===== src/rtl/seq_chk_pkg.sv =====
// Shared types and constants for the 11001 sequence checker.
// Imported by seq_det_fsm and seq_checker.
package seq_chk_pkg;

    typedef enum logic [2:0] {
        S_IDLE  = 3'd0,
        S_G1    = 3'd1,
        S_G11   = 3'd2,
        S_G110  = 3'd3,
        S_G1100 = 3'd4,
        S_DET   = 3'd5
    } det_state_t;

    typedef enum logic {
        HUNT   = 1'b0,
        LOCKED = 1'b1
    } lock_state_t;

    localparam logic [4:0] PATTERN = 5'b11001;
    localparam int         PERIOD  = 5;

    function automatic logic [2:0] sat_inc3(input logic [2:0] v);
        return (v == 3'd7) ? v : v + 3'd1;
    endfunction

endpackage


===== src/rtl/seq_det_fsm.sv =====
// Overlapping 11001 detector with registered det pulse; hit is the same-cycle completion strobe.
// Build with SEQ_CHK_NONOVL_EN defined for non-overlapping detection.
module seq_det_fsm
    import seq_chk_pkg::*;
(
    input  logic clk,
    input  logic rst,
    input  logic din_valid,
    input  logic din,
    output logic hit,
    output logic det
);

    det_state_t state;
    det_state_t nxt;

    // NOTE: every signal assigned in always_comb gets a default first so no latch is inferred.
    always_comb begin
        nxt = state;
        case (state)
            S_IDLE:  nxt = din ? S_G1    : S_IDLE;
            S_G1:    nxt = din ? S_G11   : S_IDLE;
            S_G11:   nxt = din ? S_G11   : S_G110;
            S_G110:  nxt = din ? S_G1    : S_G1100;
            S_G1100: nxt = din ? S_DET   : S_IDLE;
`ifdef SEQ_CHK_NONOVL_EN
            S_DET:   nxt = din ? S_G1    : S_IDLE;
`else
            S_DET:   nxt = din ? S_G11   : S_IDLE;
`endif
            default: nxt = S_IDLE;
        endcase
    end

    assign hit = din_valid && (nxt == S_DET);

    // NOTE: sequential state uses non-blocking assignments only, so every flop sees pre-edge values.
    always_ff @(posedge clk or posedge rst) begin
        if (rst) begin
            state <= S_IDLE;
            det   <= 1'b0;
        end else begin
            det <= hit;
            if (din_valid) state <= nxt;
        end
    end

endmodule


===== config.mk =====
export PLATFORM = ihp-sg13g2
export DESIGN_NAME = seq_det_fsm
export DESIGN_NICKNAME = d
export VERILOG_FILES = /design/src/rtl/seq_chk_pkg.sv /design/src/rtl/seq_det_fsm.sv
export SDC_FILE = /design/constraint.sdc
export NUM_CORES = 1
export LEC_CHECK = 0
export BUFFER_PORTS_ARGS = -buffer_cell sg13g2_buf_2
export CAP_MARGIN = 20
export CORE_AREA = 18 18 81 84
export DETAILED_ROUTE_END_ITERATION = 10
export DIE_AREA = 0 0 99 102
export PLACE_DENSITY_LB_ADDON = 0.25
export SLEW_MARGIN = 20
export SYNTH_ARGS = -nofsm -noshare
export SYNTH_HDL_FRONTEND = slang
export SYNTH_SLANG_ARGS = --single-unit

===== constraint.sdc =====
create_clock -name clk -period 0.8 [get_ports clk]
set_input_delay 0.12 -clock clk [delete_from_list [all_inputs] [get_ports clk]]
set_output_delay 0.12 -clock clk [all_outputs]
set_load 0.01 [all_outputs]

# Yosys cells after proc, flatten, opt, wreduce, memory -nomap -nowiden
# Cells that the tools add are included.
# totals
word_cells	17
register_bits	4
inputBits	4
out_inout_bits	2
# op_classes
n_eq_ne	6
n_reduce_logical	3
n_mux	6
# op_table
operator	count
one-hot mux 3 bit (5 select lines)	1
equality test 3 bit, second input constant	3
equality test 3 x 2 -> 1 bit, second input constant	2
two-way mux 3 bit	2
equality test 3 x 1 -> 1 bit, second input constant	1
zero test 3 bit	1
two-way mux 1 bit	2
two-way mux 2 bit	1
OR reduction 2 bit	1
logical AND 1 bit	1

# Longest topological paths before layout
# Gate-level depths: netlist of the first run.
# depth
ltp_word	5
ltp_mapped	3
mapped_depth_nobuf	3

# Least setup slack after synthesis of the first run
# Ideal clock, no wire load.
# synth_path
path_type	flip-flop to flip-flop
start	register state[0]
end	register det
stages_incl_launch_ff	3
setup_time_ns	0.168
t_required_ns	0.632
n_path_buf	0
t_arrival_ns	0.465
synth_period_minus_slack_ns	0.634
path_slack_ns	0.166
cell_sequence	dfrbpq_1 -> nand2b_2 -> nor3_1
# synth_between
elab_chain_cells	5
word_cells_on_any_way	10
cone_classes	eq/ne: 6; mux: 1; reduce/logical: 3
# synth_rtl
element	line	source
from (decl)	seq_det_fsm.sv:14	det_state_t state;
from (signal assigned)	seq_det_fsm.sv:44	if (din_valid) state <= nxt;
equality test 3 bit / equality test 3 x 1 -> 1 bit (equally long branches)	seq_det_fsm.sv:20	case (state)
OR reduction 2 bit (no line)	-	
one-hot mux 3 bit (5 select lines) *	seq_det_fsm.sv:20	
equality test 3 bit *	seq_det_fsm.sv:35	assign hit = din_valid && (nxt == S_DET);
logical AND 1 bit *	seq_det_fsm.sv:35	
named net hit	seq_det_fsm.sv:10	output logic hit,
to (signal assigned)	seq_det_fsm.sv:43	det <= hit;
to (decl)	seq_det_fsm.sv:11	output logic det
# The timed path passes the listed nets; every way through them passes the cells marked *.
# A chain may end at the register's enable or synchronous reset.

# Final worst setup path of the first run
# layout_path
start	register state[0]
end	output hit
# layout_between
elab_chain_cells	5
word_cells_on_any_way	10
cone_classes	eq/ne: 6; mux: 1; reduce/logical: 3
# layout_rtl
element	line
equality test 3 bit / equality test 3 x 1 -> 1 bit (equally long branches)	seq_det_fsm.sv:20
OR reduction 2 bit (no line)	-
one-hot mux 3 bit (5 select lines) *	seq_det_fsm.sv:20
equality test 3 bit *	seq_det_fsm.sv:35
logical AND 1 bit *	seq_det_fsm.sv:35
to (decl)	seq_det_fsm.sv:10
# Every way passes the cells marked *; elsewhere a longest branch is shown, timed or not.

==> flow_summary.json, run 1 <==
{
  "post_dp_cell_area_um2": 415,
  "drive_above_1_share": 0.364,
  "wl_metal2_um": 362,
  "rsz0062_at_grt": "yes",
  "use_metal3": 0.0208,
  "port-buffer-count": 5,
  "track_usage": 0.0110,
  "grt_pass1_wl_um": 1040,
  "dp_slack_ns": 0.0736,
  "via_per_inst": 5.24,
  "cpPeakStageDelay_ns": 0.20,
  "combinationalPowerShare": 0.230,
  "drt-initial-drc-count": 14,
  "cts_sinks": 4,
  "cts_tree": "built",
  "syn_inst": 23,
  "status": "completed",
  "max_cap_violations": 0,
  "synth_seq_cells": 4,
  "min_period_over_period": 0.959,
  "yosysSeqAreaShare": 0.529,
  "fin_area_um2": 466,
  "mostFrequentLayoutCell": "buf_2",
  "drt-wirelength-per-cell_um": 20.6,
  "switchingPower_w": 0.000153,
  "fin_ws_ns": 0.0325,
  "io-pin-count": 6,
  "hold_path_class": "in2reg",
  "grt.busiest_layer": "Metal2",
  "slew_violations": 0,
  "metal4_wirelength_um": 0,
  "first_global_vias": 181,
  "drcViolationCount": 0,
  "tap_cells": 0,
  "dr_total_vias": 173,
  "ys.warnings.count": 1,
  "antenna_cells": 0,
  "fin_worst_skew_ns": 0.00173,
  "insertion_delay_ns": 0.13,
  "grt_util_metal4": 0,
  "fin_nets": 39,
  "swShare": 0.228,
  "relSlewSlack": 0.947,
  "max_freq_mhz": 1300,
  "final_cell_mix": "8 x buf_2, 5 x o21ai_1, 3 x inv_1, 3 x nand2_1, 3 x dfrbpq_1",
  "antenna_found_initial": 0,
  "cts_buffers": 3,
  "grt_max_degree": 7,
  "wl_metal3_um": 318,
  "critPathSlowestCell": "dfrbpq_2",
  "fp-row-count": 17,
  "finalHoldViolations": 0,
  "critical_path.max_fanout": 6,
  "ant_nets": 0,
  "worst_slew_pin_slew_ns": 0.134,
  "h-tree-depth": 1,
  "postSynthAreaPerCell_um2": 16.1,
  "cts-root-buf": "buf_2",
  "end_kind": "output port",
  "path_class": "reg2out",
  "min_period_ns": 0.767,
  "holdWs_ns": 0.181,
  "synth.cell_area_um2": 370,
  "placed_cells_incl_taps": 28,
  "worstPathArrival_ns": 0.65,
  "start_util": 0.0923,
  "gp_congestion": 0.451,
  "required_ns": 0.68,
  "die_area_um2": 10100,
  "die_y_um": 102,
  "core_area_um2": 4010,
  "die_x_um": 99,
  "firstDrtPassIters": 2,
  "metal2_usage": 0.0230,
  "final_util": 0.116,
  "crit_chain": "nand2b_2, nor3_2, buf_2",
  "area_growth_pct": 26.0,
  "start_kind": "flop",
  "routed_wirelength_um": 680,
  "p_per_area_nw_per_um2": 1430,
  "final-setup-viol-count": 0,
  "synth.net_count": 27,
  "grt-ovfl-total": 0,
  "fin_cells": 33,
  "cts_hold_buffers": 0,
  "intPower_w": 0.000515,
  "drv_fanout": 0,
  "seq_power_share": 0.592,
  "power_leakage_nw": 221,
  "p_clk_frac": 0.179,
  "vdd_drop_max_mv": 9.53,
  "clockBufferDepth": 2,
  "clkTransAtPathRegs_ns": 0.03,
  "yosysUniqueCellTypes": 10
}
-- final cells by class --
cell class / instances / area [µm²]
clock buffer: 3 / 27.2
fill: 310 / 3540
inverter: 3 / 16.3
multi-input combinational: 16 / 165
sequential: 4 / 198
timing repair buffer: 7 / 59.9
-- worst max-delay path, delay by kind of cell (launching register included) --
kind,cells,cell delay (ns)
simple gates,2,0.21
flops,1,0.20
buf+inv,1,0.10
-- flip-flops by register name, summed over array words and instances (netlist names) --
name	count
state	3
det	1
-- repair_timing --
item,CTS,global route
setup buffers,2,0
setup endpoints to repair,1,1
gates resized for setup,2,0
-- synthesized netlist by cell type --
| library cell | instances | area [µm²] |
|---|---|---|
| inv_1 | 3 | 16.3 |
| nand2b_2 | 2 | 29.0 |
| nor2_1 | 1 | 7.26 |
| nand2_1 | 3 | 21.8 |
| nor3_1 | 1 | 9.07 |
| dfrbpq_1 | 4 | 196 |
| nor4_1 | 1 | 10.9 |
| a21o_1 | 2 | 25.4 |
| o21ai_1 | 5 | 45.4 |
| nand2b_1 | 1 | 9.07 |
-- cell families after synthesis --
logic type / after synthesis / share of synthesized area
simple gates: 9 / 0.235
compound gates: 7 / 0.191
flops: 4 / 0.529
buf+inv: 3 / 0.0441
-- metrics by stage --
stage	power [W]	setup TNS [ns]
2_1_floorplan	0.000496	0
3_3_place_gp	0.000536	0
3_5_place_dp	0.000532	0
4_1_cts	0.000673	0
5_1_grt	0.000712	-0.0362
6_report	0.000668	0
-- power groups by stage --
stage / logic (W) / clock network (W) / registers (W)
6_report: 0.000154 / 0.000119 / 0.000395
5_1_grt: 0.000174 / 0.000135 / 0.000403
4_1_cts: 0.000155 / 0.000122 / 0.000396
3_5_place_dp: 0.000138 / 0 / 0.000394
3_3_place_gp: 0.000140 / 0 / 0.000396
2_1_floorplan: 0.000110 / 0 / 0.000386
-- metal layers --
layer / part of all wire / vias to the layer above
Metal2: 0.53 / 72
Metal4: 0 / 0
Metal3: 0.47 / 0
Metal5: 0 / -
Metal1: - / 101
-- final timing paths --
path | end | depth (start not counted) | slack [ns] | from
worst min-delay path | det$_DFF_PP0_ | 3 | 0.18 | din
min in group asynchronous | state[0]$_DFFE_PP0P_ | 2 | 0.26 | rst
worst min register to register | state[1]$_DFFE_PP0P_ | 2 | 0.30 | state[1]$_DFFE_PP0P_
worst max-delay path | hit | 3 | 0.03 | state[0]$_DFFE_PP0P_
max in group asynchronous | det$_DFF_PP0_ | 2 | 0.52 | rst
worst max register to register | state[0]$_DFFE_PP0P_ | 4 | 0.07 | state[0]$_DFFE_PP0P_
No activity file was read; power rests on OpenSTA's default activity.
==> inputs of run 2 (changes only) <==
--- a/config.mk
+++ b/config.mk
@@ -11,6 +11,7 @@
 export DETAILED_ROUTE_END_ITERATION = 10
 export DIE_AREA = 0 0 99 102
 export PLACE_DENSITY_LB_ADDON = 0.25
+export RECOVER_POWER = 100
 export SLEW_MARGIN = 20
 export SYNTH_ARGS = -nofsm -noshare
 export SYNTH_HDL_FRONTEND = slang
==> run 2 against run 1 <==
Non-clock buffer count stayed put. Clock power hardly changed. Register-to-register slack hardly changed. Die area stayed put. Cell area is 0.39% lower. Flip-flop and latch count stayed put. Via count stayed put. Sequential share of layout area is 0.17 points higher. Worst setup slack stayed put. Global-route usage stayed put. Largest cell class unchanged.
==> flow_summary.json, run 2 (same netlist as run 1, synthesis figures left out) <==
{
  "max_freq_mhz": 1300,
  "firstDrtPassIters": 2,
  "die_area_um2": 10100,
  "antenna_cells": 0,
  "cts-root-buf": "buf_2",
  "mostFrequentLayoutCell": "buf_2",
  "largest_reg_flops": 3,
  "top_regs": "state: 3 flops, det: 1 flops",
  "cts_tree": "built",
  "dr_total_vias": 173,
  "fin_worst_skew_ns": 0.00173,
  "clockBufferDepth": 2,
  "crit_start": "state[0]$_DFFE_PP0P_",
  "p_clk_frac": 0.179,
  "r2r-start": "state[0]$_DFFE_PP0P_",
  "drt-initial-drc-count": 14,
  "critical_path.max_fanout": 6,
  "r2r_slack_ns": 0.07,
  "finalHoldViolations": 0,
  "path_class": "reg2out",
  "final_cell_mix": "7 x buf_2, 5 x o21ai_1",
  "drt-wirelength-per-cell_um": 20.7,
  "track_usage": 0.0110,
  "placed_cells_incl_taps": 28,
  "drv_fanout": 0,
  "clkTransAtPathRegs_ns": 0.03,
  "hp-start": "din",
  "required_ns": 0.68,
  "p_per_area_nw_per_um2": 1440,
  "first_global_vias": 181,
  "ant_nets": 0,
  "die_x_um": 99,
  "core_area_um2": 4010,
  "status": "completed",
  "worstPathArrival_ns": 0.65,
  "fin_nets": 39,
  "cts_sinks": 4,
  "area_growth_pct": 25.5,
  "insertion_delay_ns": 0.13,
  "intPower_w": 0.000515,
  "grt-ovfl-total": 0,
  "fin_cells": 33,
  "relSlewSlack": 0.947,
  "vdd_drop_max_mv": 9.53,
  "start_kind": "flop",
  "worst_slew_pin_slew_ns": 0.134,
  "tap_cells": 0,
  "seq_power_share": 0.592,
  "gp_congestion": 0.451,
  "routed_wirelength_um": 682,
  "grt_max_degree": 7,
  "start_util": 0.0923,
  "combinationalPowerShare": 0.229,
  "swShare": 0.228,
  "r2r-end": "state[0]$_DFFE_PP0P_",
  "port-buffer-count": 5,
  "hold_path_class": "in2reg",
  "slew_violations": 0,
  "hold_depth": 3,
  "drcViolationCount": 0,
  "final-setup-viol-count": 0,
  "via_per_inst": 5.24,
  "die_y_um": 102,
  "min_period_over_period": 0.959,
  "power_leakage_nw": 221,
  "worstRegToRegCells": 4,
  "grt_pass1_wl_um": 1040,
  "fin_area_um2": 464,
  "min_period_ns": 0.767,
  "io-pin-count": 6,
  "holdWs_ns": 0.181,
  "largest_register": "state",
  "cts_hold_buffers": 0,
  "drive_above_1_share": 0.333,
  "rsz0062_at_grt": "yes",
  "endpoint": "hit",
  "h-tree-depth": 1,
  "max_cap_violations": 0,
  "antenna_found_initial": 0,
  "fp-row-count": 17,
  "switchingPower_w": 0.000152,
  "post_dp_cell_area_um2": 415,
  "final_util": 0.116,
  "cts_buffers": 3,
  "end_kind": "output port",
  "fin_total_pwr_w": 0.000668
}
## run 2: cell count changes in the layout (fill, tap and decap cells not counted)
cell   delta
buf_1     +1
buf_2     -1
## run 2: repair_timing
item,4_1_cts,5_1_grt
gates resized for setup,2,0
gates cloned,0,0
endpoints found under the setup margin,1,1
setup buffers,2,0
## run 2: metal layers
metal	track usage	wire length (µm)
Metal4	0	0
Metal2	0.0230	363
Metal3	0.0208	318
Metal5	0	0
## run 2: power by group through the flow
| stage | Combinational (W) | Sequential, W | Clock (W) |
|---|---|---|---|
| 2_1_floorplan | 0.000110 | 0.000386 | 0 |
| 3_5_place_dp | 0.000138 | 0.000394 | 0 |
| 6_report | 0.000153 | 0.000395 | 0.000119 |
| 5_1_grt | 0.000174 | 0.000403 | 0.000135 |
| 3_3_place_gp | 0.000140 | 0.000396 | 0 |
| 4_1_cts | 0.000155 | 0.000396 | 0.000122 |
## run 2: final cells by class
cell class,count,area [µm²]
Fill cell,309,3550
Timing Repair Buffer,7,58.1
Sequential cell,4,198
Clock buffer,3,27.2
Multi-Input combinational cell,16,165
Inverter,3,16.3
## run 2: worst min-delay path by stage
stage	end
6_report	det$_DFF_PP0_
3_3_place_gp	state[1]$_DFFE_PP0P_
5_1_grt	det$_DFF_PP0_
2_1_floorplan	state[1]$_DFFE_PP0P_
4_1_cts	det$_DFF_PP0_
3_5_place_dp	state[1]$_DFFE_PP0P_
## run 2: worst max-delay path, stage by stage, from the launching register on
cell and delay (ns):
dfrbpq_2 0.20, nand2b_2 0.12, nor3_2 0.09, buf_2 0.10
## run 2: through the flow
step           setup WS, ns  TNS (ns)
2_1_floorplan         0.166         0
3_3_place_gp         0.0867         0
3_5_place_dp         0.0736         0
4_1_cts              0.0136         0
5_1_grt             -0.0362   -0.0362
6_report             0.0325         0
==> inputs of run 3 (changes only) <==
--- a/config.mk
+++ b/config.mk
@@ -7,6 +7,8 @@
 export LEC_CHECK = 0
 export BUFFER_PORTS_ARGS = -buffer_cell sg13g2_buf_2
 export CAP_MARGIN = 20
+export CELL_PAD_IN_SITES_DETAIL_PLACEMENT = 1
+export CELL_PAD_IN_SITES_GLOBAL_PLACEMENT = 1
 export CORE_AREA = 18 18 81 84
 export DETAILED_ROUTE_END_ITERATION = 10
 export DIE_AREA = 0 0 99 102
==> run 3 against run 2 <==
Wire length grew 22%. Die area stayed put. Critical endpoint unchanged. Highest routed layer unchanged. Via count is 10% higher. Worst setup slack lost 0.0086 ns. Critical path type unchanged. Register-to-register slack about the same. Largest power group unchanged. Fmax is 1.1% lower.
==> flow_summary.json, run 3 (same netlist as run 1, synthesis figures left out) <==
{
  "start_kind": "flop",
  "min_period_ns": 0.776,
  "fillers": 320,
  "grt-ovfl-total": 0,
  "h-tree-depth": 1,
  "start_util": 0.0923,
  "dr_total_vias": 191,
  "p_per_area_nw_per_um2": 1450,
  "track_usage": 0.0129,
  "tap_cells": 0,
  "antenna_found_initial": 0,
  "fp-row-count": 17,
  "switchingPower_w": 0.000177,
  "cts_tree": "built",
  "p_clk_frac": 0.184,
  "slew_violations": 0,
  "max_freq_mhz": 1290,
  "relSlewSlack": 0.950,
  "largest_reg_flops": 3,
  "drt-wirelength-per-cell_um": 23.0,
  "grt.busiest_layer": "Metal2",
  "fin_worst_skew_ns": 0.00495,
  "crit_start": "state[0]$_DFFE_PP0P_",
  "min_period_over_period": 0.970,
  "firstDrtPassIters": 2,
  "cpPeakStageDelay_ns": 0.19,
  "cts-root-buf": "buf_2",
  "combinationalPowerShare": 0.265,
  "final_cell_mix": "7 x buf_2, 6 x buf_1, 5 x o21ai_1",
  "worstRegToRegCells": 4,
  "gp_congestion": 0.436,
  "endpoint": "hit",
  "finalHoldViolations": 0,
  "dp_slack_ns": 0.111,
  "intPower_w": 0.000529,
  "drcViolationCount": 0,
  "insertion_delay_ns": 0.14,
  "worst_slew_pin_slew_ns": 0.126,
  "vdd_drop_max_mv": 4.30,
  "power_leakage_nw": 217,
  "status": "completed",
  "ant_nets": 0,
  "swShare": 0.250,
  "final-setup-viol-count": 0,
  "fin_ws_ns": 0.0239,
  "drive_above_1_share": 0.306,
  "via_per_inst": 5.31,
  "drt-initial-drc-count": 7,
  "grt_max_degree": 6,
  "cts_buffers": 3,
  "use_metal3": 0.0201,
  "critical_path.max_fanout": 3,
  "metal2_usage": 0.0329,
  "crit_chain": "nand2b_2, nor3_2, buf_2",
  "largest_register": "state",
  "drv_fanout": 0,
  "required_ns": 0.68,
  "io-pin-count": 6,
  "grt_util_metal4": 0,
  "die_area_um2": 10100,
  "worstPathArrival_ns": 0.66,
  "clkTransAtPathRegs_ns": 0.03,
  "critPathSlowestCell": "dfrbpq_2",
  "hpwl_um": 605,
  "fin_nets": 42,
  "die_y_um": 102,
  "die_x_um": 99,
  "first_global_vias": 197,
  "end_kind": "output port",
  "path_class": "reg2out",
  "rsz0062_at_grt": "yes",
  "port-buffer-count": 5,
  "grt_pass1_wl_um": 1270,
  "clockBufferDepth": 2,
  "cts_sinks": 4,
  "hold_path_class": "in2reg",
  "core_area_um2": 4010,
  "final_util": 0.121,
  "top_regs": "state: 3 flops, det: 1 flops",
  "r2r-start": "state[1]$_DFFE_PP0P_",
  "r2r-end": "state[2]$_DFFE_PP0P_",
  "r2r_slack_ns": 0.08,
  "max_cap_violations": 0,
  "antenna_cells": 0,
  "mostFrequentLayoutCell": "buf_2",
  "area_growth_pct": 31.4,
  "seq_power_share": 0.551,
  "routed_wirelength_um": 829
}
==> run 3: worst max-delay path, delay by kind of cell, from the launching register on <==
family,cells,cell delay (ns)
and+or+nand+nor,2,0.22
DFF,1,0.19
buffers and inverters,1,0.10
==> run 3: metrics by stage <==
stage | hold slack (ns) | setup TNS, ns | std cells | power, W | cell area, µm²
floorplan | 0.237 | 0 | 23 | 0.000496 | 370
CTS | 0.164 | 0 | 33 | 0.000690 | 464
detailed placement | 0.299 | 0 | 29 | 0.000547 | 423
finish | 0.211 | 0 | 36 | 0.000706 | 486
global placement | 0.305 | 0 | 29 | 0.000555 | 423
global route | 0.216 | -0.0300 | 36 | 0.000756 | 486
==> run 3: area by class of cell <==
| cell class | instances | area, µm² | area share |
|---|---|---|---|
| sequential | 4 | 198 | 0.407 |
| multi-input combinational | 16 | 165 | 0.340 |
| timing repair buffer | 10 | 79.8 | 0.164 |
| clock buffer | 3 | 27.2 | 0.0560 |
| inverter | 3 | 16.3 | 0.0336 |
==> run 3: repair_timing <==
item,CTS,global route
setup buffers,1,3
pin swaps,0,1
resized for setup,1,1
setup endpoints to repair,1,1
hold buffers,0,0
==> run 3: metal layers <==
layer	wire length (µm)	vias up
Metal5	0	-
Metal2	494	83
Metal3	335	0
Metal1	-	108
Metal4	0	0
==> run 3: worst min path at each step <==
stage               cells after the start                 start              endpoint
finish                                  3             din_valid  state[1]$_DFFE_PP0P_
global route                            3             din_valid  state[1]$_DFFE_PP0P_
CTS                                     3                   din         det$_DFF_PP0_
detailed placement                      2  state[1]$_DFFE_PP0P_  state[1]$_DFFE_PP0P_
global placement                        2  state[1]$_DFFE_PP0P_  state[1]$_DFFE_PP0P_
floorplan                               2             din_valid  state[1]$_DFFE_PP0P_
==> run 3: power groups by stage <==
stage	registers [W]	logic, W	clock network [W]
6_report	0.000389	0.000187	0.000130
3_3_place_gp	0.000395	0.000160	0
2_1_floorplan	0.000386	0.000110	0
4_1_cts	0.000390	0.000165	0.000135
5_1_grt	0.000396	0.000210	0.000150
3_5_place_dp	0.000393	0.000154	0
